Note: the PDK is modified. The flow below ran on ASAP7 with modified .lib files, in which the cells' delays, pin capacitances and power were randomly rescaled. The results are therefore not those of the original ASAP7. The other PDK files (.lef, .gds, wire RC) are unchanged.

===== src/rtl/dmem_arb_pkg.sv =====
// dmem_arb_pkg: shared definitions for the data-memory arbiter.
//   - arb_state_e : sequencer state encoding (IDLE=0, ISSUE=1, WAIT=2, DONE=3)
//   - PORT_CORE / PORT_DMA : requester indices (0 = core data port, 1 = DMA/debug)
//   - MEM_LAT_MIN / MEM_LAT_MAX : legal memory latency range
//   - LAT_CNT_W : width of the wait counter, enough for MEM_LAT_MAX
package dmem_arb_pkg;

  typedef enum logic [1:0] {
    IDLE  = 2'd0,
    ISSUE = 2'd1,
    WAIT  = 2'd2,
    DONE  = 2'd3
  } arb_state_e;

  localparam logic PORT_CORE = 1'b0;
  localparam logic PORT_DMA  = 1'b1;

  localparam int MEM_LAT_MIN = 1;
  localparam int MEM_LAT_MAX = 15;
  localparam int LAT_CNT_W   = 4;

endpackage


===== src/rtl/dmem_arbiter_rr_arb2.sv =====
// rr_arb2: combinational two-way round-robin pick.
// Ports:
//   req0, req1 : requests
//   last_gnt   : index of the port granted most recently
//   winner     : selected port index (meaningful only when valid=1)
//   valid      : at least one request present
module rr_arb2
  import dmem_arb_pkg::*;
(
  input  logic req0,
  input  logic req1,
  input  logic last_gnt,
  output logic winner,
  output logic valid
);

  assign valid = req0 | req1;

  // On a conflict the port that was not served last goes next;
  // otherwise the lone requester wins.
  always_comb begin
    winner = PORT_CORE;
    if (req0 && req1) winner = ~last_gnt;
    else if (req1)    winner = PORT_DMA;
  end

endmodule


===== src/rtl/dmem_arbiter.sv =====
// dmem_arbiter: shares one single-port data memory between the core data
// port (port 0) and a DMA/debug loader (port 1). One access in flight at a
// time: IDLE -> ISSUE (1 cycle) -> WAIT (MEM_LAT cycles) -> DONE (1 cycle).
//
// Ports:
//   clk, Reset_n             : clock, asynchronous active-low reset
//   reqX/weX/addrX/wdataX    : port X request (X = 0 core, 1 DMA)
//   gntX                     : one-cycle pulse, request accepted (ISSUE cycle)
//   doneX                    : one-cycle pulse, access complete (DONE cycle)
//   rdataX                   : read data, valid with doneX, held until next read
//   mem_en/mem_we/mem_addr/mem_wdata/mem_rdata : memory interface
//   busy                     : sequencer not in IDLE
//   state_dbg                : current sequencer state (arb_state_e encoding)
//   cnt_gnt0/cnt_gnt1/cnt_conflict : statistics, only with DMEM_ARB_STATS_EN
//
// Handshake: a requester holds reqX and its we/addr/wdata stable until it
// sees gntX, then may drop or change them. Requests are sampled only in IDLE.
//
// Build option: define DMEM_ARB_STATS_EN to add the statistics counters.
module dmem_arbiter
  import dmem_arb_pkg::*;
#(
  parameter int ADDR_W  = 32,
  parameter int DATA_W  = 32,
  parameter int MEM_LAT = 1   // legal range MEM_LAT_MIN..MEM_LAT_MAX
) (
  input  logic              clk,
  input  logic              Reset_n,
  input  logic              req0,
  input  logic              we0,
  input  logic [ADDR_W-1:0] addr0,
  input  logic [DATA_W-1:0] wdata0,
  output logic              gnt0,
  output logic              done0,
  output logic [DATA_W-1:0] rdata0,
  input  logic              req1,
  input  logic              we1,
  input  logic [ADDR_W-1:0] addr1,
  input  logic [DATA_W-1:0] wdata1,
  output logic              gnt1,
  output logic              done1,
  output logic [DATA_W-1:0] rdata1,
  output logic              mem_en,
  output logic              mem_we,
  output logic [ADDR_W-1:0] mem_addr,
  output logic [DATA_W-1:0] mem_wdata,
  input  logic [DATA_W-1:0] mem_rdata,
  output logic              busy,
  output logic [1:0]        state_dbg
`ifdef DMEM_ARB_STATS_EN
  ,
  output logic [31:0]       cnt_gnt0,
  output logic [31:0]       cnt_gnt1,
  output logic [31:0]       cnt_conflict
`endif
);

  arb_state_e           state_q, state_d;
  logic                 win_q, win_d;
  logic                 last_gnt_q;
  logic                 we_q;
  logic [LAT_CNT_W-1:0] cnt_q, cnt_d;
  logic                 cap;
  logic                 rd_cap;
  logic                 arb_winner, arb_valid;
  logic                 sel_we;
  logic [ADDR_W-1:0]    sel_addr;
  logic [DATA_W-1:0]    sel_wdata;

  rr_arb2 u_rr_arb2 (
    .req0     (req0),
    .req1     (req1),
    .last_gnt (last_gnt_q),
    .winner   (arb_winner),
    .valid    (arb_valid)
  );

  assign sel_we    = arb_winner ? we1    : we0;
  assign sel_addr  = arb_winner ? addr1  : addr0;
  assign sel_wdata = arb_winner ? wdata1 : wdata0;

  always_comb begin
    state_d = state_q;
    win_d   = win_q;
    cnt_d   = cnt_q;
    cap     = 1'b0;
    rd_cap  = 1'b0;
    case (state_q)
      IDLE: begin
        if (arb_valid) begin
          state_d = ISSUE;
          win_d   = arb_winner;
          cap     = 1'b1;
        end
      end
      ISSUE: begin
        state_d = WAIT;
        cnt_d   = LAT_CNT_W'(MEM_LAT);
      end
      WAIT: begin
        // cnt_q==1 marks the cycle in which mem_rdata is valid.
        if (cnt_q == LAT_CNT_W'(1)) begin
          state_d = DONE;
          rd_cap  = ~we_q;
        end else begin
          cnt_d = cnt_q - LAT_CNT_W'(1);
        end
      end
      DONE:    state_d = IDLE;
      default: state_d = IDLE;
    endcase
  end

  // Pulse outputs are registered from the next-state decode so they line up
  // with the state they belong to without a combinational path from reqX.
  always_ff @(posedge clk or negedge Reset_n) begin
    if (!Reset_n) begin
      state_q    <= IDLE;
      win_q      <= PORT_CORE;
      last_gnt_q <= PORT_DMA;
      we_q       <= 1'b0;
      cnt_q      <= '0;
      gnt0       <= 1'b0;
      gnt1       <= 1'b0;
      done0      <= 1'b0;
      done1      <= 1'b0;
      mem_en     <= 1'b0;
      mem_we     <= 1'b0;
      mem_addr   <= '0;
      mem_wdata  <= '0;
      rdata0     <= '0;
      rdata1     <= '0;
    end else begin
      state_q <= state_d;
      win_q   <= win_d;
      cnt_q   <= cnt_d;
      gnt0    <= (state_d == ISSUE) && (win_d == PORT_CORE);
      gnt1    <= (state_d == ISSUE) && (win_d == PORT_DMA);
      done0   <= (state_d == DONE)  && (win_d == PORT_CORE);
      done1   <= (state_d == DONE)  && (win_d == PORT_DMA);
      mem_en  <= cap;
      mem_we  <= cap & sel_we;
      if (cap) begin
        last_gnt_q <= arb_winner;
        we_q       <= sel_we;
        mem_addr   <= sel_addr;
        mem_wdata  <= sel_wdata;
      end
      if (rd_cap) begin
        if (win_q == PORT_DMA) rdata1 <= mem_rdata;
        else                   rdata0 <= mem_rdata;
      end
    end
  end

  assign busy      = (state_q != IDLE);
  assign state_dbg = state_q;

`ifdef DMEM_ARB_STATS_EN
  always_ff @(posedge clk or negedge Reset_n) begin
    if (!Reset_n) begin
      cnt_gnt0     <= '0;
      cnt_gnt1     <= '0;
      cnt_conflict <= '0;
    end else begin
      if (cap && (arb_winner == PORT_CORE)) cnt_gnt0 <= cnt_gnt0 + 32'd1;
      if (cap && (arb_winner == PORT_DMA))  cnt_gnt1 <= cnt_gnt1 + 32'd1;
      if ((state_q == IDLE) && req0 && req1) cnt_conflict <= cnt_conflict + 32'd1;
    end
  end
`endif

endmodule

===== config.mk =====
export PLATFORM = asap7
export DESIGN_NAME = dmem_arbiter
export DESIGN_NICKNAME = d
export VERILOG_FILES = /design/src/rtl/dmem_arb_pkg.sv /design/src/rtl/dmem_arbiter_rr_arb2.sv /design/src/rtl/dmem_arbiter.sv
export SDC_FILE = /design/constraint.sdc
export NUM_CORES = 1
export LEC_CHECK = 0
export ABC_CLOCK_PERIOD_IN_PS = 660
export BUFFER_PORTS_ARGS = -buffer_cell BUFx4_ASAP7_75t_R
export CORE_MARGIN = 1
export CORE_UTILIZATION = 51
export CORNER = WC
export DETAILED_ROUTE_END_ITERATION = 6
export PLACE_DENSITY = 0.88
export SLEW_MARGIN = 25
export SYNTH_ARGS = -nofsm -noshare
export SYNTH_HDL_FRONTEND = slang
export SYNTH_SLANG_ARGS = --single-unit
export WC_NLDM_LIB_FILES = /design/modified/asap7sc7p5t_AO_RVT_SS_nldm_211120.lib /design/modified/asap7sc7p5t_INVBUF_RVT_SS_nldm_220122.lib /design/modified/asap7sc7p5t_OA_RVT_SS_nldm_211120.lib /design/modified/asap7sc7p5t_SIMPLE_RVT_SS_nldm_211120.lib /design/modified/asap7sc7p5t_SEQ_RVT_SS_nldm_220123.lib

===== constraint.sdc =====
# times in ps, capacitances in fF
create_clock -name clk -period 660 [get_ports clk]
set_input_delay 33 -clock clk [delete_from_list [all_inputs] [get_ports clk]]
set_output_delay 33 -clock clk [all_outputs]
set_load 2 [all_outputs]

===== asap7_excerpts/config.mk =====
# Some lines of asap7/config.mk
# A value set with ?= is a default, which the design's own settings replace.
export DONT_USE_CELLS          = *x1p*_ASAP7* *xp*_ASAP7*
export DONT_USE_CELLS          += SDF* ICG*
export IO_PLACER_H             ?= M4
export IO_PLACER_V             ?= M5
export PLACE_DENSITY ?= 0.60
export MIN_ROUTING_LAYER       ?= M2
export MIN_CLK_ROUTING_LAYER   ?= M4
export MAX_ROUTING_LAYER       ?= M7

===== asap7_excerpts/tech.lef =====
# Some lines of asap7/lef/asap7_tech_1x_201209.lef
LAYER M1
  TYPE ROUTING ;
  DIRECTION VERTICAL ;
  PITCH 0.036 ;
  WIDTH 0.018 ;
END M1
LAYER M2
  TYPE ROUTING ;
  DIRECTION HORIZONTAL ;
  WIDTH 0.018 ;
  PITCH 0.045 0.036 ;
END M2
LAYER M3
  TYPE ROUTING ;
  DIRECTION VERTICAL ;
  PITCH 0.036 ;
  WIDTH 0.018 ;
END M3
LAYER M4
  TYPE ROUTING ;
  DIRECTION HORIZONTAL ;
  PITCH 0.048 ;
  WIDTH 0.024 ;
END M4
LAYER M5
  TYPE ROUTING ;
  DIRECTION VERTICAL ;
  PITCH 0.048 ;
  WIDTH 0.024 ;
END M5
LAYER M6
  TYPE ROUTING ;
  DIRECTION HORIZONTAL ;
  PITCH 0.064 ;
  WIDTH 0.032 ;
END M6
LAYER M7
  TYPE ROUTING ;
  DIRECTION VERTICAL ;
  PITCH 0.064 ;
  WIDTH 0.032 ;
  TYPE ROUTING ;
  DIRECTION VERTICAL ;
END M7
# Some lines of asap7/lef/asap7sc7p5t_28_R_1x_220121a.lef
SITE asap7sc7p5t
  CLASS CORE ;
  SIZE 0.054 BY 0.270 ;
END asap7sc7p5t

===== asap7_excerpts/setRC.tcl =====
# Some lines of asap7/setRC.tcl
# kohm/um and fF/um, for estimates until the routed wires are extracted.
set_layer_rc -layer M2 -resistance 4.62311E-02 -capacitance 1.84542E-01
set_layer_rc -layer M3 -resistance 3.63251E-02 -capacitance 1.53955E-01
set_layer_rc -layer M4 -resistance 2.03083E-02 -capacitance 1.89434E-01
set_layer_rc -layer M5 -resistance 1.93005E-02 -capacitance 1.71593E-01
set_layer_rc -layer M6 -resistance 1.18619E-02 -capacitance 1.76146E-01
set_layer_rc -layer M7 -resistance 1.25311E-02 -capacitance 1.47030E-01
set_wire_rc -signal -resistance 3.23151E-02 -capacitance 1.73323E-01
set_wire_rc -clock -resistance 5.13971E-02 -capacitance 1.44549E-01

===== asap7_excerpts/modified/cells.lib =====
/* modified .lib (not the original values) */
/* An excerpt, not the whole library; the values are the modified ones that the flow read. It holds,
   for a selection of cell families, the type with the most total area after synthesis of the first
   run. It also covers part of the worst setup path after layout of the first run. Some of that
   path's arcs have their delay table, with only the index points near the path's slews and loads.
   Further tables are examples, with their first few index points only. Units and nominal
   conditions, the same in each file, are given once. Other cells, attributes and tables are
   omitted. */
/* /design/modified/asap7sc7p5t_AO_RVT_SS_nldm_211120.lib (modified) */
library (asap7sc7p5t_AO_RVT_SS_nldm_211120) {
  delay_model : table_lookup;
  capacitive_load_unit (1,ff);
  leakage_power_unit : "1pW";
  time_unit : "1ps";
  voltage_unit : "1V";
  nom_voltage : 0.63;
  lu_table_template (delay_template_7x7_x1) {
    variable_1 : input_net_transition;
    variable_2 : total_output_net_capacitance;
  }
  power_lut_template (power_template_7x7_x1) {
    variable_1 : input_transition_time;
    variable_2 : total_output_net_capacitance;
  }
  cell (AO222x2_ASAP7_75t_R) {
    area : 0.17496;
    leakage_power () {
      value : 2658.32;
    }
    pin (Y) {
      direction : output;
      function : "(A1 * A2) + (B1 * B2) + (C1 * C2)";
      max_capacitance : 92.16;
      timing () {
        related_pin : "A1";
        timing_sense : positive_unate;
        timing_type : combinational;
        cell_rise (delay_template_7x7_x1) {
          index_1 ("5, 10");
          index_2 ("1.44, 2.88, 5.76");
          values ( \
            "33.6189, 39.4073, 49.1015", \
            "34.9854, 40.7711, 50.4577" \
          );
        }
      }
      internal_power () {
        related_pin : "C2";
        when : "(!A1 * !A2 * !B1 * !B2 * C1)";
        rise_power (power_template_7x7_x1) {
          index_1 ("5, 10");
          index_2 ("1.44, 2.88, 5.76");
          values ( \
            "0.143386, 0.14838, 0.154093", \
            "0.14227, 0.147354, 0.153056" \
          );
        }
      }
    }
    pin (A1) {
      direction : input;
      capacitance : 0.429992;
    }
    pin (A2) {
      direction : input;
      capacitance : 0.404636;
    }
    pin (B1) {
      direction : input;
      capacitance : 0.427381;
    }
    pin (B2) {
      direction : input;
      capacitance : 0.391206;
    }
    pin (C1) {
      direction : input;
      capacitance : 0.46533;
    }
    pin (C2) {
      direction : input;
      capacitance : 0.428466;
    }
  }
}
/* /design/modified/asap7sc7p5t_INVBUF_RVT_SS_nldm_220122.lib (modified) */
library (asap7sc7p5t_INVBUF_RVT_SS_nldm_211120) {
  lu_table_template (delay_template_7x7_x1) {
    variable_1 : input_net_transition;
    variable_2 : total_output_net_capacitance;
  }
  cell (BUFx2_ASAP7_75t_R) {
    area : 0.0729;
    leakage_power () {
      value : 2602.54;
    }
    pin (Y) {
      direction : output;
      function : "A";
      max_capacitance : 92.16;
      timing () {
        related_pin : "A";
        timing_sense : positive_unate;
        timing_type : combinational;
        cell_fall (delay_template_7x7_x1) {
          index_1 ("40, 80, 160, 320");
          index_2 ("2.88, 5.76");
          values ( \
            "70.0934, 82.4475", \
            "88.0001, 100.829", \
            "111.614, 125.116", \
            "141.917, 156.646" \
          );
        }
      }
    }
    pin (A) {
      direction : input;
      capacitance : 0.521695;
    }
  }
  cell (BUFx4_ASAP7_75t_R) {
    area : 0.10206;
    pin (Y) {
      direction : output;
      function : "A";
      max_capacitance : 184.32;
      timing () {
        related_pin : "A";
        timing_sense : positive_unate;
        timing_type : combinational;
        cell_rise (delay_template_7x7_x1) {
          index_1 ("40, 80");
          index_2 ("2.88, 5.76");
          values ( \
            "73.0981, 82.4258", \
            "93.8982, 103.424" \
          );
        }
      }
    }
    pin (A) {
      direction : input;
      capacitance : 0.526727;
    }
  }
  cell (INVx1_ASAP7_75t_R) {
    area : 0.04374;
    leakage_power () {
      value : 926.377;
    }
    pin (Y) {
      direction : output;
      function : "!A";
      max_capacitance : 46.08;
      timing () {
        related_pin : "A";
        timing_sense : negative_unate;
        timing_type : combinational;
        cell_rise (delay_template_7x7_x1) {
          index_1 ("20, 40, 80");
          index_2 ("2.88, 5.76");
          values ( \
            "30.4882, 49.6115", \
            "38.382, 57.5607", \
            "51.921, 73.36" \
          );
        }
      }
    }
    pin (A) {
      direction : input;
      capacitance : 0.61928;
    }
  }
}
/* /design/modified/asap7sc7p5t_OA_RVT_SS_nldm_211120.lib (modified) */
library (asap7sc7p5t_OA_RVT_SS_nldm_211120) {
  lu_table_template (delay_template_7x7_x1) {
    variable_1 : input_net_transition;
    variable_2 : total_output_net_capacitance;
  }
  cell (OA211x2_ASAP7_75t_R) {
    area : 0.11664;
    leakage_power () {
      value : 3142.61;
    }
    pin (Y) {
      direction : output;
      function : "(A1 * B * C) + (A2 * B * C)";
      max_capacitance : 92.16;
      timing () {
        related_pin : "A1";
        timing_sense : positive_unate;
        timing_type : combinational;
        cell_rise (delay_template_7x7_x1) {
          index_1 ("5, 10");
          index_2 ("1.44, 2.88");
          values ( \
            "37.4556, 43.9148", \
            "38.8292, 45.2726" \
          );
        }
      }
    }
    pin (A1) {
      direction : input;
      capacitance : 0.457043;
    }
    pin (A2) {
      direction : input;
      capacitance : 0.486217;
    }
    pin (B) {
      direction : input;
      capacitance : 0.368591;
    }
    pin (C) {
      direction : input;
      capacitance : 0.378908;
    }
  }
}
/* /design/modified/asap7sc7p5t_SIMPLE_RVT_SS_nldm_211120.lib (modified) */
library (asap7sc7p5t_SIMPLE_RVT_SS_nldm_211120) {
  lu_table_template (delay_template_7x7_x1) {
    variable_1 : input_net_transition;
    variable_2 : total_output_net_capacitance;
  }
  power_lut_template (power_template_7x7_x1) {
    variable_1 : input_transition_time;
    variable_2 : total_output_net_capacitance;
  }
  cell (AND4x1_ASAP7_75t_R) {
    area : 0.10206;
    leakage_power () {
      value : 1424.9;
    }
    pin (Y) {
      direction : output;
      function : "(A * B * C * D)";
      max_capacitance : 46.08;
      timing () {
        related_pin : "A";
        timing_sense : positive_unate;
        timing_type : combinational;
        cell_rise (delay_template_7x7_x1) {
          index_1 ("5, 10, 20");
          index_2 ("0.72, 1.44, 2.88");
          values ( \
            "49.762, 58.0354, 72.0752", \
            "51.0809, 59.3249, 73.2598", \
            "54.0615, 62.3127, 76.2669" \
          );
        }
      }
      internal_power () {
        related_pin : "D";
        rise_power (power_template_7x7_x1) {
          index_1 ("5, 10, 20");
          index_2 ("0.72, 1.44");
          values ( \
            "0.0532539, 0.0547277", \
            "0.0520526, 0.0533876", \
            "0.0502494, 0.0516053" \
          );
        }
      }
    }
    pin (A) {
      direction : input;
      capacitance : 0.492224;
    }
    pin (B) {
      direction : input;
      capacitance : 0.454737;
    }
    pin (C) {
      direction : input;
      capacitance : 0.451505;
    }
    pin (D) {
      direction : input;
      capacitance : 0.468568;
    }
  }
  cell (NAND3x2_ASAP7_75t_R) {
    area : 0.2916;
    leakage_power () {
      value : 3371.12;
    }
    pin (Y) {
      direction : output;
      function : "(!A) + (!B) + (!C)";
      max_capacitance : 92.16;
      timing () {
        related_pin : "A";
        timing_sense : negative_unate;
        timing_type : combinational;
        cell_rise (delay_template_7x7_x1) {
          index_1 ("5, 10, 20");
          index_2 ("1.44, 2.88, 5.76");
          values ( \
            "23.4776, 31.5149, 46.7727", \
            "25.9591, 33.9142, 49.3658", \
            "31.4403, 39.4978, 54.9607" \
          );
        }
      }
    }
    pin (A) {
      direction : input;
      capacitance : 2.24519;
    }
    pin (B) {
      direction : input;
      capacitance : 2.19244;
    }
    pin (C) {
      direction : input;
      capacitance : 2.00771;
    }
  }
  cell (OR3x1_ASAP7_75t_R) {
    area : 0.08748;
    leakage_power () {
      value : 2187.17;
    }
    pin (Y) {
      direction : output;
      function : "(A) + (B) + (C)";
      max_capacitance : 46.08;
      timing () {
        related_pin : "A";
        timing_sense : positive_unate;
        timing_type : combinational;
        cell_rise (delay_template_7x7_x1) {
          index_1 ("5, 10, 20");
          index_2 ("0.72, 1.44, 2.88");
          values ( \
            "20.2133, 25.3341, 35.1465", \
            "22.0458, 27.1917, 37.0504", \
            "25.7002, 30.8189, 40.5655" \
          );
        }
      }
    }
    pin (A) {
      direction : input;
      capacitance : 0.565654;
    }
    pin (B) {
      direction : input;
      capacitance : 0.52623;
    }
    pin (C) {
      direction : input;
      capacitance : 0.526767;
    }
  }
  cell (TIEHIx1_ASAP7_75t_R) {
    area : 0.04374;
    leakage_power () {
      value : 1.24137;
    }
    pin (H) {
      direction : output;
      function : "1";
    }
  }
  cell (XOR2x2_ASAP7_75t_R) {
    area : 0.16038;
    leakage_power () {
      value : 3818.17;
    }
    pin (Y) {
      direction : output;
      function : "(A * !B) + (!A * B)";
      max_capacitance : 92.16;
      timing () {
        related_pin : "A";
        timing_sense : positive_unate;
        timing_type : combinational;
        when : "!B";
        cell_rise (delay_template_7x7_x1) {
          index_1 ("5, 10, 20");
          index_2 ("1.44, 2.88");
          values ( \
            "28.509, 33.7784", \
            "29.7661, 35.0243", \
            "31.9316, 37.1896" \
          );
        }
      }
    }
    pin (A) {
      direction : input;
      capacitance : 0.855728;
    }
    pin (B) {
      direction : input;
      capacitance : 0.910168;
    }
  }
}
/* /design/modified/asap7sc7p5t_SEQ_RVT_SS_nldm_220123.lib (modified) */
library (asap7sc7p5t_SEQ_RVT_SS_nldm_220123) {
  lu_table_template (delay_template_7x7) {
    variable_1 : input_net_transition;
    variable_2 : total_output_net_capacitance;
  }
  power_lut_template (passive_power_template_7x1) {
    variable_1 : input_transition_time;
  }
  cell (DFFASRHQNx1_ASAP7_75t_R) {
    area : 0.37908;
    leakage_power () {
      value : 4925.4;
    }
    pin (QN) {
      direction : output;
      function : "IQN";
      max_capacitance : 46.08;
      timing () {
        related_pin : "CLK";
        timing_sense : non_unate;
        timing_type : rising_edge;
        cell_fall (delay_template_7x7) {
          index_1 ("20, 40");
          index_2 ("2.88, 5.76, 11.52");
          values ( \
            "156.489, 185.869, 232.604", \
            "166.376, 195.736, 242.521" \
          );
        }
      }
    }
    pin (CLK) {
      direction : input;
      capacitance : 0.308127;
      internal_power () {
        when : "(!D * !RESETN * !SETN * !QN)";
        rise_power (passive_power_template_7x1) {
          index_1 ("5, 10");
          values ( \
            "0.184673, 0.183306" \
          );
        }
      }
    }
    pin (D) {
      direction : input;
      capacitance : 0.374746;
    }
    pin (RESETN) {
      direction : input;
      capacitance : 0.499858;
    }
    pin (SETN) {
      direction : input;
      capacitance : 0.728751;
    }
    ff (IQN,IQNN) {
      clear : "!SETN";
      clocked_on : "CLK";
      next_state : "!D";
      preset : "!RESETN";
    }
  }
}

(results with the modified .lib)
## Yosys cells after proc, flatten, opt, wreduce, memory -nomap -nowiden

Index checks and enable logic that the tools add are counted.
W data, S select, Z words.

| word-level totals | value |
|---|---|
| bits in registers | 143 |
| input port bits | 166 |
| word-level logic and storage cells | 56 |

| cells by class | value |
|---|---|
| add/sub/neg operators | 1 |
| eq/ne operators | 7 |
| mux-type cells | 16 |
| bitwise gates (word level) | 6 |
| reductions and logical operators | 11 |

Operators by type and width:

| operator | number |
|---|---|
| $mux W32 | 2 |
| $mux W1 | 9 |
| $pmux W2 S4 | 1 |
| $pmux W4 S2 | 1 |
| $eq A2 B2 Y1 const B | 3 |
| $reduce_and A2 Y1 | 3 |
| $logic_and A1 B1 Y1 | 5 |
| $eq A2 B1 Y1 const B | 2 |
| $eq A4 B1 Y1 const B | 1 |
| $mux W2 | 2 |
| $mux W4 | 1 |
| $not A1 Y1 | 4 |
| $reduce_bool A2 Y1 | 2 |
| $sub A4 B1 Y4 const B | 1 |
| $logic_not A2 Y1 | 1 |
| $ne A2 B2 Y1 const B | 1 |
| $and A1 B1 Y1 | 1 |
| $or A1 B1 Y1 | 1 |

## Depth between registers and ports, before layout

Gate-level depths: netlist of the first run.

| depth | value |
|---|---|
| depth in word-level cells | 6 |
| depth in mapped cells | 8 |

## Cells and area by module

A second synthesis of the first run with hierarchy kept.

| second synthesis, totals | value |
|---|---|
| cells, all modules | 776 |
| area total of the unflattened synthesis | 105.865 um2 |

Modules (own cells, without submodules):

| module | times used | cells an instance | area each (um2) |
|---|---|---|---|
| dmem_arbiter | 1 | 773 | 105.618 |
| rr_arb2 | 1 | 3 | 0.248 |

## Least setup slack after synthesis of the first run

No wires, ideal clock.

| timing | value |
|---|---|
| kind | reg-to-reg |
| from | register state_q[0], in the netlist state_dbg[0] |
| to | register rdata1[10] |
| arrival time | 528.1 ps |
| path slack | 84.2 ps |
| stages on the path, launching flop included | 8 |
| buffers on the path | 3 |
| period minus slack after synthesis | 575.8 ps |
| cell sequence | DFFASRHQNx1 -> BUFx6f -> AND2x4 -> AND5x2 -> BUFx12f -> NAND3x2 -> BUFx6f -> AO21x2 |

| between the ends | value |
|---|---|
| cells in the longest elaborated chain, start to end | 3 |

RTL lines:

| element | RTL line | source |
|---|---|---|
| from (decl) | dmem_arbiter.sv:58 | `arb_state_e state_q, state_d;` |
| from (signal assigned) | dmem_arbiter.sv:134 | `state_q <= state_d;` |
| $eq A2 B2 Y1 | dmem_arbiter.sv:88 | `case (state_q)` |
| $mux W1 | dmem_arbiter.sv:88 |  |
| $reduce_and A2 Y1 (no line) | -- |  |
| to (signal assigned) | dmem_arbiter.sv:150 | `if (win_q == PORT_DMA) rdata1 <= mem_rdata;` |
| to (decl) | dmem_arbiter.sv:42 | `output logic [DATA_W-1:0] rdata1,` |

Every way passes these cells.
A chain may end at the register's enable or synchronous reset.

## Worst setup path in the final report of the first run

| timing | value |
|---|---|
| from | register state_q[0], in the netlist state_dbg[0] |
| to | output port state_dbg[0] |

RTL lines:

| element | RTL line | source |
|---|---|---|
| to (decl) | dmem_arbiter.sv:49 | `output logic [1:0] state_dbg` |

No word-level cell between the ends.

## Cells and area after synthesis of the first run, for the excerpt's cell types

Instances and area:

| library cell | number | area (um2) |
|---|---|---|
| DFFASRHQNx1 | 143 | 54.208 |
| AO222x2 | 64 | 11.197 |
| AND4x1 | 64 | 6.532 |
| INVx1 | 146 | 6.386 |
| BUFx2 | 87 | 6.342 |
| OA211x2 | 3 | 0.350 |
| NAND3x2 | 1 | 0.292 |
| OR3x1 | 2 | 0.175 |
| XOR2x2 | 1 | 0.160 |
| TIEHIx1 | 1 | 0.044 |
| other types (20) | 125 | 12.685 |
| total | 637 | 98.371 |

## Slew, load and delay along the final worst setup path of the first run

Extracted parasitics: loads include the wires, and delays are computed at the effective capacitance, not at the whole load.

| start of the path | value |
|---|---|
| kind | reg-to-output |
| clock arrival at the launching flip-flop | 213.3 ps |

Arcs:

| library cell | pins | edges | input wire delay (ps) | input slew (ps) | fanout | output load (fF) | arc delay (ps) |
|---|---|---|---|---|---|---|---|
| DFFASRHQNx1 | CLK -> QN | rise -> fall | 0.0 | 36.7 | 7 | 5.86 | 194.7 |
| BUFx2 | A -> Y | fall -> fall | 0.4 | 127.8 | 4 | 3.51 | 104.9 |
| INVx1 | A -> Y | fall -> rise | 0.2 | 46.2 | 3 | 2.94 | 40.8 |
| BUFx4 | A -> Y | rise -> rise | 0.2 | 54.5 | 1 | 3.20 | 81.5 |

| at the end point | value |
|---|---|
| arrival time | 636.6 ps |
| required time | 627.0 ps |
| path slack | -9.6 ps |

(results with the modified .lib)
==> impl_metrics.csv, run 1 <==
group,metric,value,unit
drt,drt_wl_total,4.38,mm
synthesis,ys_ff_latch,143,
critical_path,r2r_start,"state_dbg[0]$_DFF_PN0_",
floorplan,ioPinCount,303,
power,irDropWorstVdd,2.94,mV
layout,area_delta_synth_final,73.2,%
floorplan,initial_core_util,51.7,%
flow_run,maxCapViolations,0,
placement,dp_cells,1081,
floorplan,fp.dieH,15.9,um
clock_network,root_buffer,"BUFx4",
synthesis,netlist_area,98.4,um2
grt,grt_pass1_wl,4.80,mm
synthesis,synthCells,637,
timing,slew_violations,0,
clock_network,cts_made_buffers,17,
clock_network,htreeDepth,4,
critical_path,critPathCaptureType,"primary output",
drt,wl_m3,2.19,mm
drt,drc,0,
clock_network,path_clk_slew,38,ps
layout,fin_cells,1581,
run_status,violations,"setup timing",
grt,grt_max_degree,67,
floorplan,core,190,um2
worst_hold_path,min_path_type,"in2reg",
grt,grt_pass1_vias,9000,
drt,first_pass_iters,4,
grt,grt_use_total,15.5,%
clock_network,clock-sinks,143,
placement,place_area,130,um2
timing,min_period_over_period,101,%
power,power.density,7070,mW/mm2
critical_path,reg2reg_to,"rdata0[9]$_DFFE_PN0P_",
timing,period_minus_slack,670,ps
drt,dr.first_iter.drc_count,399,
timing,final.setup_skew,14.7,ps
synthesis,synth-seq-area-share,55.1,%
placement,hpwl,1.85,mm
power,total_power,1.20,mW
synthesis,synth_warnings,1,
timing,worstMarginPinSlew,237,ps
layout,design_area,170,um2
drt,vias,11293,
critical_path,start_kind,"register",
timing,setup_violations,1,
critical_path,rr_worst_depth,5,
critical_path,cp_max_fo,7,
synthesis,yosysUniqueCellTypes,30,
floorplan,die_area,252,um2
critical_path,cp.required,627,ps
grt,grt_overflow,0,
floorplan,rows,51,
placement,gp_congestion,0.578,
layout,finish.net_count,1632,
critical_path,worstSetupPathType,"reg2out",
layout,antennaDiodeCount,0,
timing,slew_headroom,26.1,%
layout,drive_above_1_share,62.7,%
critical_path,cp.arrival,637,ps
synthesis,avgSynthCellArea,0.154,um2
power,p_leak,2480,nW
critical_path,crit_start,"state_dbg[0]$_DFF_PN0_",
timing,hold_slack,5.62,ps
timing,tns,-9.58,ps
drt,drt.antenna.violating_nets,0,
drt,avgRoutedWirePerCell,2.77,um
clock_network,insertion_delay,213,ps
critical_path,r2r_setup_slack,3,ps
layout,fill_cells,503,
timing,worst_slack,-9.58,ps
run_status,outcome,"finished with violations",
clock_network,clockBufferDepth,2,
drt,vias_per_cell,7.14,
critical_path,crit_end,"state_dbg[0]",
clock_network,cts_tree,"built",
clock_network,post-cts-setup-buffers,0,
placement,portBuffers,302,
drt,m4WireLength,781,um
timing,max_freq,1.49,GHz
drt,drt-m2-wl,996,um
floorplan,die_w,15.9,um
timing,hold_viol,0,
[state kept, by name, indices dropped and copies added, names as in the netlist, 2 cells and up]
| signal | flops |
|---|---|
| rdata1 | 32 |
| state_dbg | 2 |
| mem_wdata | 32 |
| mem_addr | 32 |
| cnt_q | 4 |
| rdata0 | 32 |
[per-layer routing]
| metal | vias to the layer above | share of wire (%) | global-route usage [%] |
|---|---|---|---|
| M7 | - | 0.34 | 0 |
| M6 | 6 | 0.091 | 0 |
| M5 | 10 | 9.0 | 6.58 |
| M4 | 347 | 18 | 8.21 |
| M3 | 1648 | 50 | 32.7 |
| M2 | 5630 | 23 | 28.5 |
| M1 | 3652 | - | - |
[cell families (layout without fill, tap and decap cells)]
kind of cell / after synthesis / count (layout) / synth area share (%)
XOR/XNOR: 1 / 1 / 0.163
AND/OR/NAND/NOR: 80 / 80 / 8.69
other: 1 / 143 / 0.0445
buffers and inverters: 269 / 969 / 16.7
AO/OA/AOI/OAI: 143 / 143 / 19.3
flip-flops: 143 / 143 / 55.1
[worst min-delay path by stage]
stage,start,to,cells past startpoint
4_1_cts,wdata1[30],mem_wdata[30]$_DFFE_PN0P_,2
2_1_floorplan,Reset_n,last_gnt_q$_DFFE_PN1P_,0
3_3_place_gp,Reset_n,mem_wdata[29]$_DFFE_PN0P_,1
3_5_place_dp,Reset_n,mem_wdata[29]$_DFFE_PN0P_,1
6_report,wdata0[11],mem_wdata[11]$_DFFE_PN0P_,5
5_1_grt,wdata0[10],mem_wdata[10]$_DFFE_PN0P_,5
[cells in the mapped netlist]
cell / number / area (um2)
TIEHIx1: 1 / 0.0437
AND3x1: 3 / 0.262
OR3x1: 2 / 0.175
AO22x1: 1 / 0.131
AND5x2: 1 / 0.292
AND2x2: 2 / 0.175
AOI211x1: 1 / 0.175
NAND3x2: 1 / 0.292
BUFx12f: 1 / 0.262
OR2x2: 1 / 0.0875
AOI21x1: 2 / 0.233
AO21x1: 38 / 3.32
NAND3x1: 1 / 0.160
INVx2: 2 / 0.117
AO222x2: 64 / 11.2
AO21x2: 29 / 2.96
OA211x2: 3 / 0.350
OR4x1: 1 / 0.102
INVx1: 146 / 6.39
BUFx4f: 2 / 0.233
BUFx2: 87 / 6.34
BUFx3: 24 / 2.10
AND2x4: 2 / 0.292
AND4x1: 64 / 6.53
XOR2x2: 1 / 0.160
NAND2x1: 2 / 0.175
OAI21x1: 2 / 0.233
AO32x1: 3 / 0.350
BUFx6f: 7 / 1.02
DFFASRHQNx1: 143 / 54.2
[critical path, stage by stage (launching register included)]
cell and delay (ps):
DFFASRHQNx1 195, BUFx2 105, INVx1 41, BUFx4 82
[cell type report]
cell class                 count  area, um2  area share (%)
multi-input combinational    224       27.7            16.2
clock inverter                 8      0.554           0.325
tap                          102       2.97            1.75
clock buffer                  24       4.91            2.88
tie                          143       6.25            3.67
sequential                   143       54.2            31.8
timing repair buffer         789       67.3            39.5
inverter                     148       6.52            3.83
[where the power goes]
group / total (mW) / internal [mW] / switching (mW)
registers: 0.329 / 0.282 / 0.0462
clock network: 0.197 / 0.121 / 0.0763
logic: 0.679 / 0.366 / 0.311
total: 1.20 / 0.768 / 0.434
[what timing repair did]
action                                  4_1_cts  5_1_grt
hold endpoints to repair                    214      121
hold buffers                                223      243
endpoints found under the setup margin        0       14
[cells in the final DEF (no fill, tap or decap), types with 4 or more instances in the layout]
cell         instances
AND4x1              64
AO21x1              38
AO21x2              29
AO222x2             64
BUFx10              16
BUFx12f              5
BUFx2              472
BUFx4              302
BUFx6f              10
DFFASRHQNx1        143
INVx1              145
INVx2                6
INVx3                4
TIEHIx1            143
[metrics by stage]
stage	setup slack (ps)	util [%]
after floorplan	84.2	-
after global placement	66.1	68.4
after detailed placement	56.9	68.5
after CTS	14.5	80.0
after global routing	-19.3	89.5
final	-9.58	89.5
No activity file was read; power rests on OpenSTA's default activity.
==> inputs of run 2 (changes only) <==
--- a/config.mk
+++ b/config.mk
@@ -5,15 +5,17 @@
 export SDC_FILE = /design/constraint.sdc
 export NUM_CORES = 1
 export LEC_CHECK = 0
-export ABC_CLOCK_PERIOD_IN_PS = 660
 export BUFFER_PORTS_ARGS = -buffer_cell BUFx4_ASAP7_75t_R
 export CORE_MARGIN = 1
 export CORE_UTILIZATION = 51
 export CORNER = WC
 export DETAILED_ROUTE_END_ITERATION = 6
-export PLACE_DENSITY = 0.88
+export PLACE_DENSITY = 0.87
+export SETUP_SLACK_MARGIN = 5.0
 export SLEW_MARGIN = 25
 export SYNTH_ARGS = -nofsm -noshare
 export SYNTH_HDL_FRONTEND = slang
+export SYNTH_HIERARCHICAL = 1
+export SYNTH_MINIMUM_KEEP_SIZE = 0
 export SYNTH_SLANG_ARGS = --single-unit
 export WC_NLDM_LIB_FILES = /design/modified/asap7sc7p5t_AO_RVT_SS_nldm_211120.lib /design/modified/asap7sc7p5t_INVBUF_RVT_SS_nldm_220122.lib /design/modified/asap7sc7p5t_OA_RVT_SS_nldm_211120.lib /design/modified/asap7sc7p5t_SIMPLE_RVT_SS_nldm_211120.lib /design/modified/asap7sc7p5t_SEQ_RVT_SS_nldm_220123.lib
(results with the modified .lib)
==> impl_metrics.csv, run 2 <==
group,metric,value,unit
run_status,outcome,"finished with violations",
run_status,violations,"setup timing",
floorplan,initial_core_util,51.5,%
critical_path,worstSetupPathType,"reg2reg",
critical_path,cp_max_fo,53,
synthesis,synth_most_common_cell,"INVx1",
clock_network,cts_made_buffers,17,
grt,grt_pass1_wl,5.19,mm
critical_path,cp.arrival,847,ps
timing,final.setup_skew,13.9,ps
placement,gp_congestion,0.595,
clock_network,htreeDepth,4,
layout,final_common_cell,"BUFx2",
power,p_leak,2810,nW
critical_path,worst_path_largest_cell_delay,132,ps
clock_network,clockBufferDepth,2,
drt,drt-m2-wl,1.16,mm
drt,avgRoutedWirePerCell,2.62,um
drt,drt_wl_total,4.80,mm
timing,slew_headroom,30.2,%
critical_path,start_kind,"register",
clock_network,clock-sinks,143,
drt,top_layer,"M5",
placement,dp_cells,1283,
synthesis,synth_ff_type,"DFFASRHQNx1",
timing,period_minus_slack,689,ps
synthesis,synth_warnings,33,
drt,vias_per_cell,6.98,
clock_network,insertion_delay,210,ps
layout,drive_above_1_share,56.9,%
grt,grt_use_total,15.3,%
timing,min_period_over_period,104,%
timing,tns,-159,ps
drt,drt.antenna.violating_nets,0,
drt,drc,0,
drt,first_pass_iters,4,
power,power.density,6220,mW/mm2
drt,m4WireLength,1.02,mm
floorplan,fp.dieH,16.4,um
layout,fin_cells,1835,
timing,max_freq,1.45,GHz
critical_path,critPathSlowestCell,"DFFASRHQNx1",
synthesis,synth_top_area_share,51.2,%
synthesis,synth_top_cell_by_area,"DFFASRHQNx1",
grt,grt_max_degree,101,
floorplan,ioPinCount,303,
layout,finish.net_count,1882,
placement,hpwl,1.95,mm
layout,final_cell_mix,"BUFx2, BUFx4, INVx1, DFFASRHQNx1, TIEHIx1",
flow_run,maxCapViolations,0,
clock_network,root_buffer,"BUFx4",
timing,rsz0062_at_grt,"yes",
synthesis,async_flop_share,100,%
critical_path,cp.required,818,ps
grt,grt_pass1_vias,9883,
synthesis,ys_ff_latch,143,
timing,worstMarginPinSlew,223,ps
floorplan,die_area,269,um2
grt,grt_overflow,0,
power,total_power,1.17,mW
synthesis,synth.area.top_cells,"DFFASRHQNx1, INVx1, AOI21x1, OA211x2, AND4x1",
layout,area_delta_synth_final,77.4,%
power,irDropWorstVdd,3.27,mV
synthesis,avgSynthCellArea,0.136,um2
clock_network,path_clk_slew,37,ps
timing,hold_viol,0,
synthesis,yosys-top-cells-count,"INVx1, DFFASRHQNx1, NAND2x1",
synthesis,yosysUniqueCellTypes,29,
critical_path,crit_family,"buffers and inverters",
floorplan,rows,53,
layout,antennaDiodeCount,0,
timing,slew_violations,0,
layout,fill_cells,501,
worst_hold_path,min_path_type,"in2reg",
drt,vias,12802,
floorplan,core,206,um2
synthesis,netlist_area,106,um2
timing,worst_slack,-28.7,ps
placement,portBuffers,302,
drt,dr.first_iter.drc_count,442,
synthesis,synth-seq-area-share,51.2,%
critical_path,crit_chain,"INVx1, AOI21x1, BUFx12f, BUFx24, BUFx24, NAND2x1, OA211x2, BUFx2, AOI21x1",
timing,setup_violations,8,
drt,wl_m3,2.33,mm
critical_path,critPathBufInv,5,
critical_path,critPathCaptureType,"register",
synthesis,synthCells,776,
floorplan,die_w,16.4,um
clock_network,cts_tree,"built",
==> run 2: changes by cell type after synthesis, sizes merged <==
cell	delta
INV	+65
BUF	-59
OAI21	-1
AO22	-1
AND2	+3
OA211	+63
AO222	-64
OR2	+1
NAND2	+67
AOI211	-1
AOI21	+65
OA21	+1
==> run 2: logic make-up after synthesis <==
group                     share of synthesized area [%]
and+or+nand+nor                                    13.9
buffers and inverters                              13.5
xor gates and xnor gates                          0.151
DFF                                                51.2
AOI/OAI and AO/OA                                  21.1
other                                            0.0413
==> run 2: cell type report <==
cell class | count | area (um2) | area share (%)
timing repair buffer | 841 | 73.0 | 38.8
multi-input combinational | 357 | 37.3 | 19.8
clock inverter | 13 | 0.919 | 0.489
inverter | 213 | 9.37 | 4.99
sequential | 143 | 54.2 | 28.9
tap | 106 | 3.09 | 1.65
clock buffer | 19 | 3.75 | 1.99
tie | 143 | 6.25 | 3.33
==> run 2: worst paths after layout <==
path	start	endpoint	slack, ps	depth (start not counted)
setup reg to reg	last_gnt_q$_DFFE_PN1P_	mem_addr[12]$_DFFE_PN0P_	-29	9
hold reg to reg	mem_wdata[1]$_DFFE_PN0P_	mem_wdata[1]$_DFFE_PN0P_	113	1
setup / recovery	last_gnt_q$_DFFE_PN1P_	mem_addr[12]$_DFFE_PN0P_	-29	9
hold / removal	addr1[23]	mem_addr[23]$_DFFE_PN0P_	14	6
max in group asynchronous	Reset_n	last_gnt_q$_DFFE_PN1P_	391	8
min in group asynchronous	Reset_n	rdata1[28]$_DFFE_PN0P_	19	6
==> run 2: worst register-to-register path, delay by kind of cell (launching register included) <==
family,cells,stage delay [ps]
compound gates,3,125
buf+inv,5,347
flops,1,132
simple gates,1,35
==> run 2: stage by stage <==
step | setup WS, ps | util [%] | area [um2] | hold WS, ps
after floorplan | 81.4 | - | 112 | -28.3
after global placement | 69.3 | 69.6 | 143 | 80.3
after detailed placement | 56.4 | 69.6 | 143 | 81.1
after CTS | 20.2 | 81.3 | 167 | -105
after global routing | -20.0 | 91.4 | 188 | 4.09
final | -28.7 | 91.4 | 188 | 13.7
==> run 2: what timing repair did <==
action,CTS,global route
endpoints found under the hold margin,280,125
hold buffers,265,242
setup endpoints to repair,0,28
setup buffers,0,6
==> run 2: per-layer routing <==
| layer | GRT usage (%) | vias up |
|---|---|---|
| M4 | 8.34 | 297 |
| M3 | 30.8 | 1917 |
| M7 | 0 | - |
| M2 | 31.6 | 6372 |
| M1 | - | 4216 |
| M6 | 0 | 0 |
| M5 | 4.47 | 0 |
==> run 2: report_power, final <==
part | internal [mW] | switching, mW
sequential | 0.287 | 0.0673
combinational | 0.317 | 0.321
clock | 0.0976 | 0.0756
==> inputs of run 3 (changes only) <==
--- a/config.mk
+++ b/config.mk
@@ -10,6 +10,7 @@
 export CORE_UTILIZATION = 51
 export CORNER = WC
 export DETAILED_ROUTE_END_ITERATION = 6
+export MAX_ROUTING_LAYER = M5
 export PLACE_DENSITY = 0.87
 export SETUP_SLACK_MARGIN = 5.0
 export SLEW_MARGIN = 25
(results with the modified .lib)
==> impl_metrics.csv, run 3 (synthesis results as in run 2) <==
group,metric,value,unit
run_status,outcome,"finished with violations",
run_status,violations,"setup timing",
clock_network,root_buffer,"BUFx4",
critical_path,start_kind,"register",
drt,first_pass_iters,4,
critical_path,crit_family,"buffers and inverters",
placement,hpwl,1.98,mm
clock_network,path_clk_slew,38,ps
floorplan,die_w,16.4,um
power,p_leak,2820,nW
critical_path,r2r_start,"last_gnt_q$_DFFE_PN1P_",
power,power.density,6220,mW/mm2
critical_path,cp_max_fo,50,
layout,finish.net_count,1882,
layout,fin_cells,1835,
timing,period_minus_slack,690,ps
timing,hold_viol,0,
critical_path,cp.required,817,ps
floorplan,core,206,um2
clock_network,cts_made_buffers,17,
clock_network,clock-sinks,143,
critical_path,crit_chain,"INVx1, AOI21x1, BUFx12f, BUFx24, BUFx24, NAND2x1, OA211x2, BUFx2, AOI21x1",
clock_network,htreeDepth,4,
clock_network,insertion_delay,211,ps
grt,grt_pass1_wl,5.22,mm
critical_path,cp.arrival,848,ps
timing,slew_headroom,28.4,%
drt,vias_per_cell,6.84,
grt,grt_max_degree,101,
placement,gp_congestion,0.655,
floorplan,fp.dieH,16.4,um
power,seqPwrFrac,30.3,%
floorplan,rows,53,
floorplan,die_area,269,um2
timing,worst_slack,-30.5,ps
layout,drive_above_1_share,56.9,%
drt,avgRoutedWirePerCell,2.56,um
timing,final.setup_skew,15.1,ps
placement,pre_cts_ws,53.1,ps
critical_path,critPathSlowestCell,"DFFASRHQNx1",
floorplan,ioPinCount,303,
worst_hold_path,min_path_type,"in2reg",
floorplan,initial_core_util,51.5,%
placement,portBuffers,302,
grt,grt_use_total,20.1,%
timing,slew_violations,0,
drt,drt_wl_total,4.70,mm
clock_network,cts_tree,"built",
layout,fill_cells,514,
timing,setup_violations,25,
timing,worstMarginPinSlew,229,ps
timing,min_period_over_period,105,%
power,sw_frac_of_total,39.3,%
clock_network,clockBufferDepth,2,
power,comb_power_share,54.6,%
power,irDropWorstVdd,3.15,mV
layout,final_cell_mix,"BUFx2, BUFx4, INVx1, DFFASRHQNx1, TIEHIx1",
timing,hold_slack,17.6,ps
critical_path,worstSetupPathType,"reg2reg",
critical_path,crit_start,"last_gnt_q$_DFFE_PN1P_",
grt,grt_overflow,0,
power,p_sw,0.460,mW
timing,max_freq,1.45,GHz
grt,grt_pass1_vias,9983,
worst_hold_path,hold_start,"addr1[22]",
critical_path,r2r_setup_slack,-30,ps
layout,antennaDiodeCount,0,
power,clkPwrFrac,15.2,%
critical_path,critPathBufInv,5,
drt,drc,0,
placement,dp_cells,1282,
layout,final_common_cell,"BUFx2",
layout,area_delta_synth_final,77.6,%
critical_path,critPathCaptureType,"register",
drt,vias,12543,
drt,drt.antenna.violating_nets,0,
critical_path,worst_path_largest_cell_delay,132,ps
flow_run,maxCapViolations,0,
power,internal_power,0.708,mW
drt,dr.first_iter.drc_count,404,
[run 3: cell types whose count changed in the layout (fill, tap and decap cells not counted)]
cell,change
INVx3,-2
BUFx12f,+1
INVx2,+1
[run 3: what timing repair did]
action                                 CTS  global route
hold buffers                           265           243
setup buffers                            0             6
endpoints found under the hold margin  271           134
setup endpoints to repair                0            36
[run 3: layer usage]
| layer | wire length, um | global-route usage [%] |
|---|---|---|
| M3 | 2320 | 32.2 |
| M2 | 1230 | 31.1 |
| M6 | 0 | - |
| M4 | 873 | 8.17 |
| M5 | 282 | 4.35 |
| M7 | 0 | - |
[run 3: stage by stage]
step	setup TNS, ps	power, mW	util, %	area, um2
after detailed placement	0	0.863	69.6	143
after global routing	-23.7	1.19	91.5	188
after floorplan	0	0.659	-	112
after CTS	0	1.07	81.4	167
final	-399	1.17	91.5	188
after global placement	0	0.853	69.6	143
[run 3: worst register-to-register path, stage by stage (launching register included)]
cell         delay (ps)
DFFASRHQNx1         132
INVx1                30
AOI21x1              45
BUFx12f              64
BUFx24               66
BUFx24              136
NAND2x1              31
OA211x2              60
BUFx2                54
AOI21x1              21
[run 3: final cells by class]
| class | count | area (um2) | area share (%) |
|---|---|---|---|
| Inverter | 213 | 9.37 | 4.99 |
| Timing Repair Buffer | 841 | 73.0 | 38.8 |
| Multi-Input combinational cell | 357 | 37.3 | 19.8 |
| Clock buffer | 20 | 4.01 | 2.13 |
| Sequential cell | 143 | 54.2 | 28.8 |
| Tie cell | 143 | 6.25 | 3.33 |
| Tap cell | 106 | 3.09 | 1.64 |
| Clock inverter | 12 | 0.831 | 0.442 |
[run 3: path summary, 6_finish.rpt]
kind / depth (start not counted) / to
max: 9 / mem_wdata[22]$_DFFE_PN0P_
min: 6 / mem_addr[22]$_DFFE_PN0P_
max reg2reg: 9 / mem_wdata[22]$_DFFE_PN0P_
min reg2reg: 1 / mem_wdata[9]$_DFFE_PN0P_
max in group asynchronous: 7 / last_gnt_q$_DFFE_PN1P_
min in group asynchronous: 6 / mem_wdata[8]$_DFFE_PN0P_
[run 3: power groups by stage]
stage	sequential, mW	clock (mW)	combinational [mW]
floorplan	0.335	0	0.324
global placement	0.343	0	0.510
detailed placement	0.345	0	0.518
CTS	0.340	0.173	0.556
global route	0.356	0.182	0.654
finish	0.354	0.178	0.638
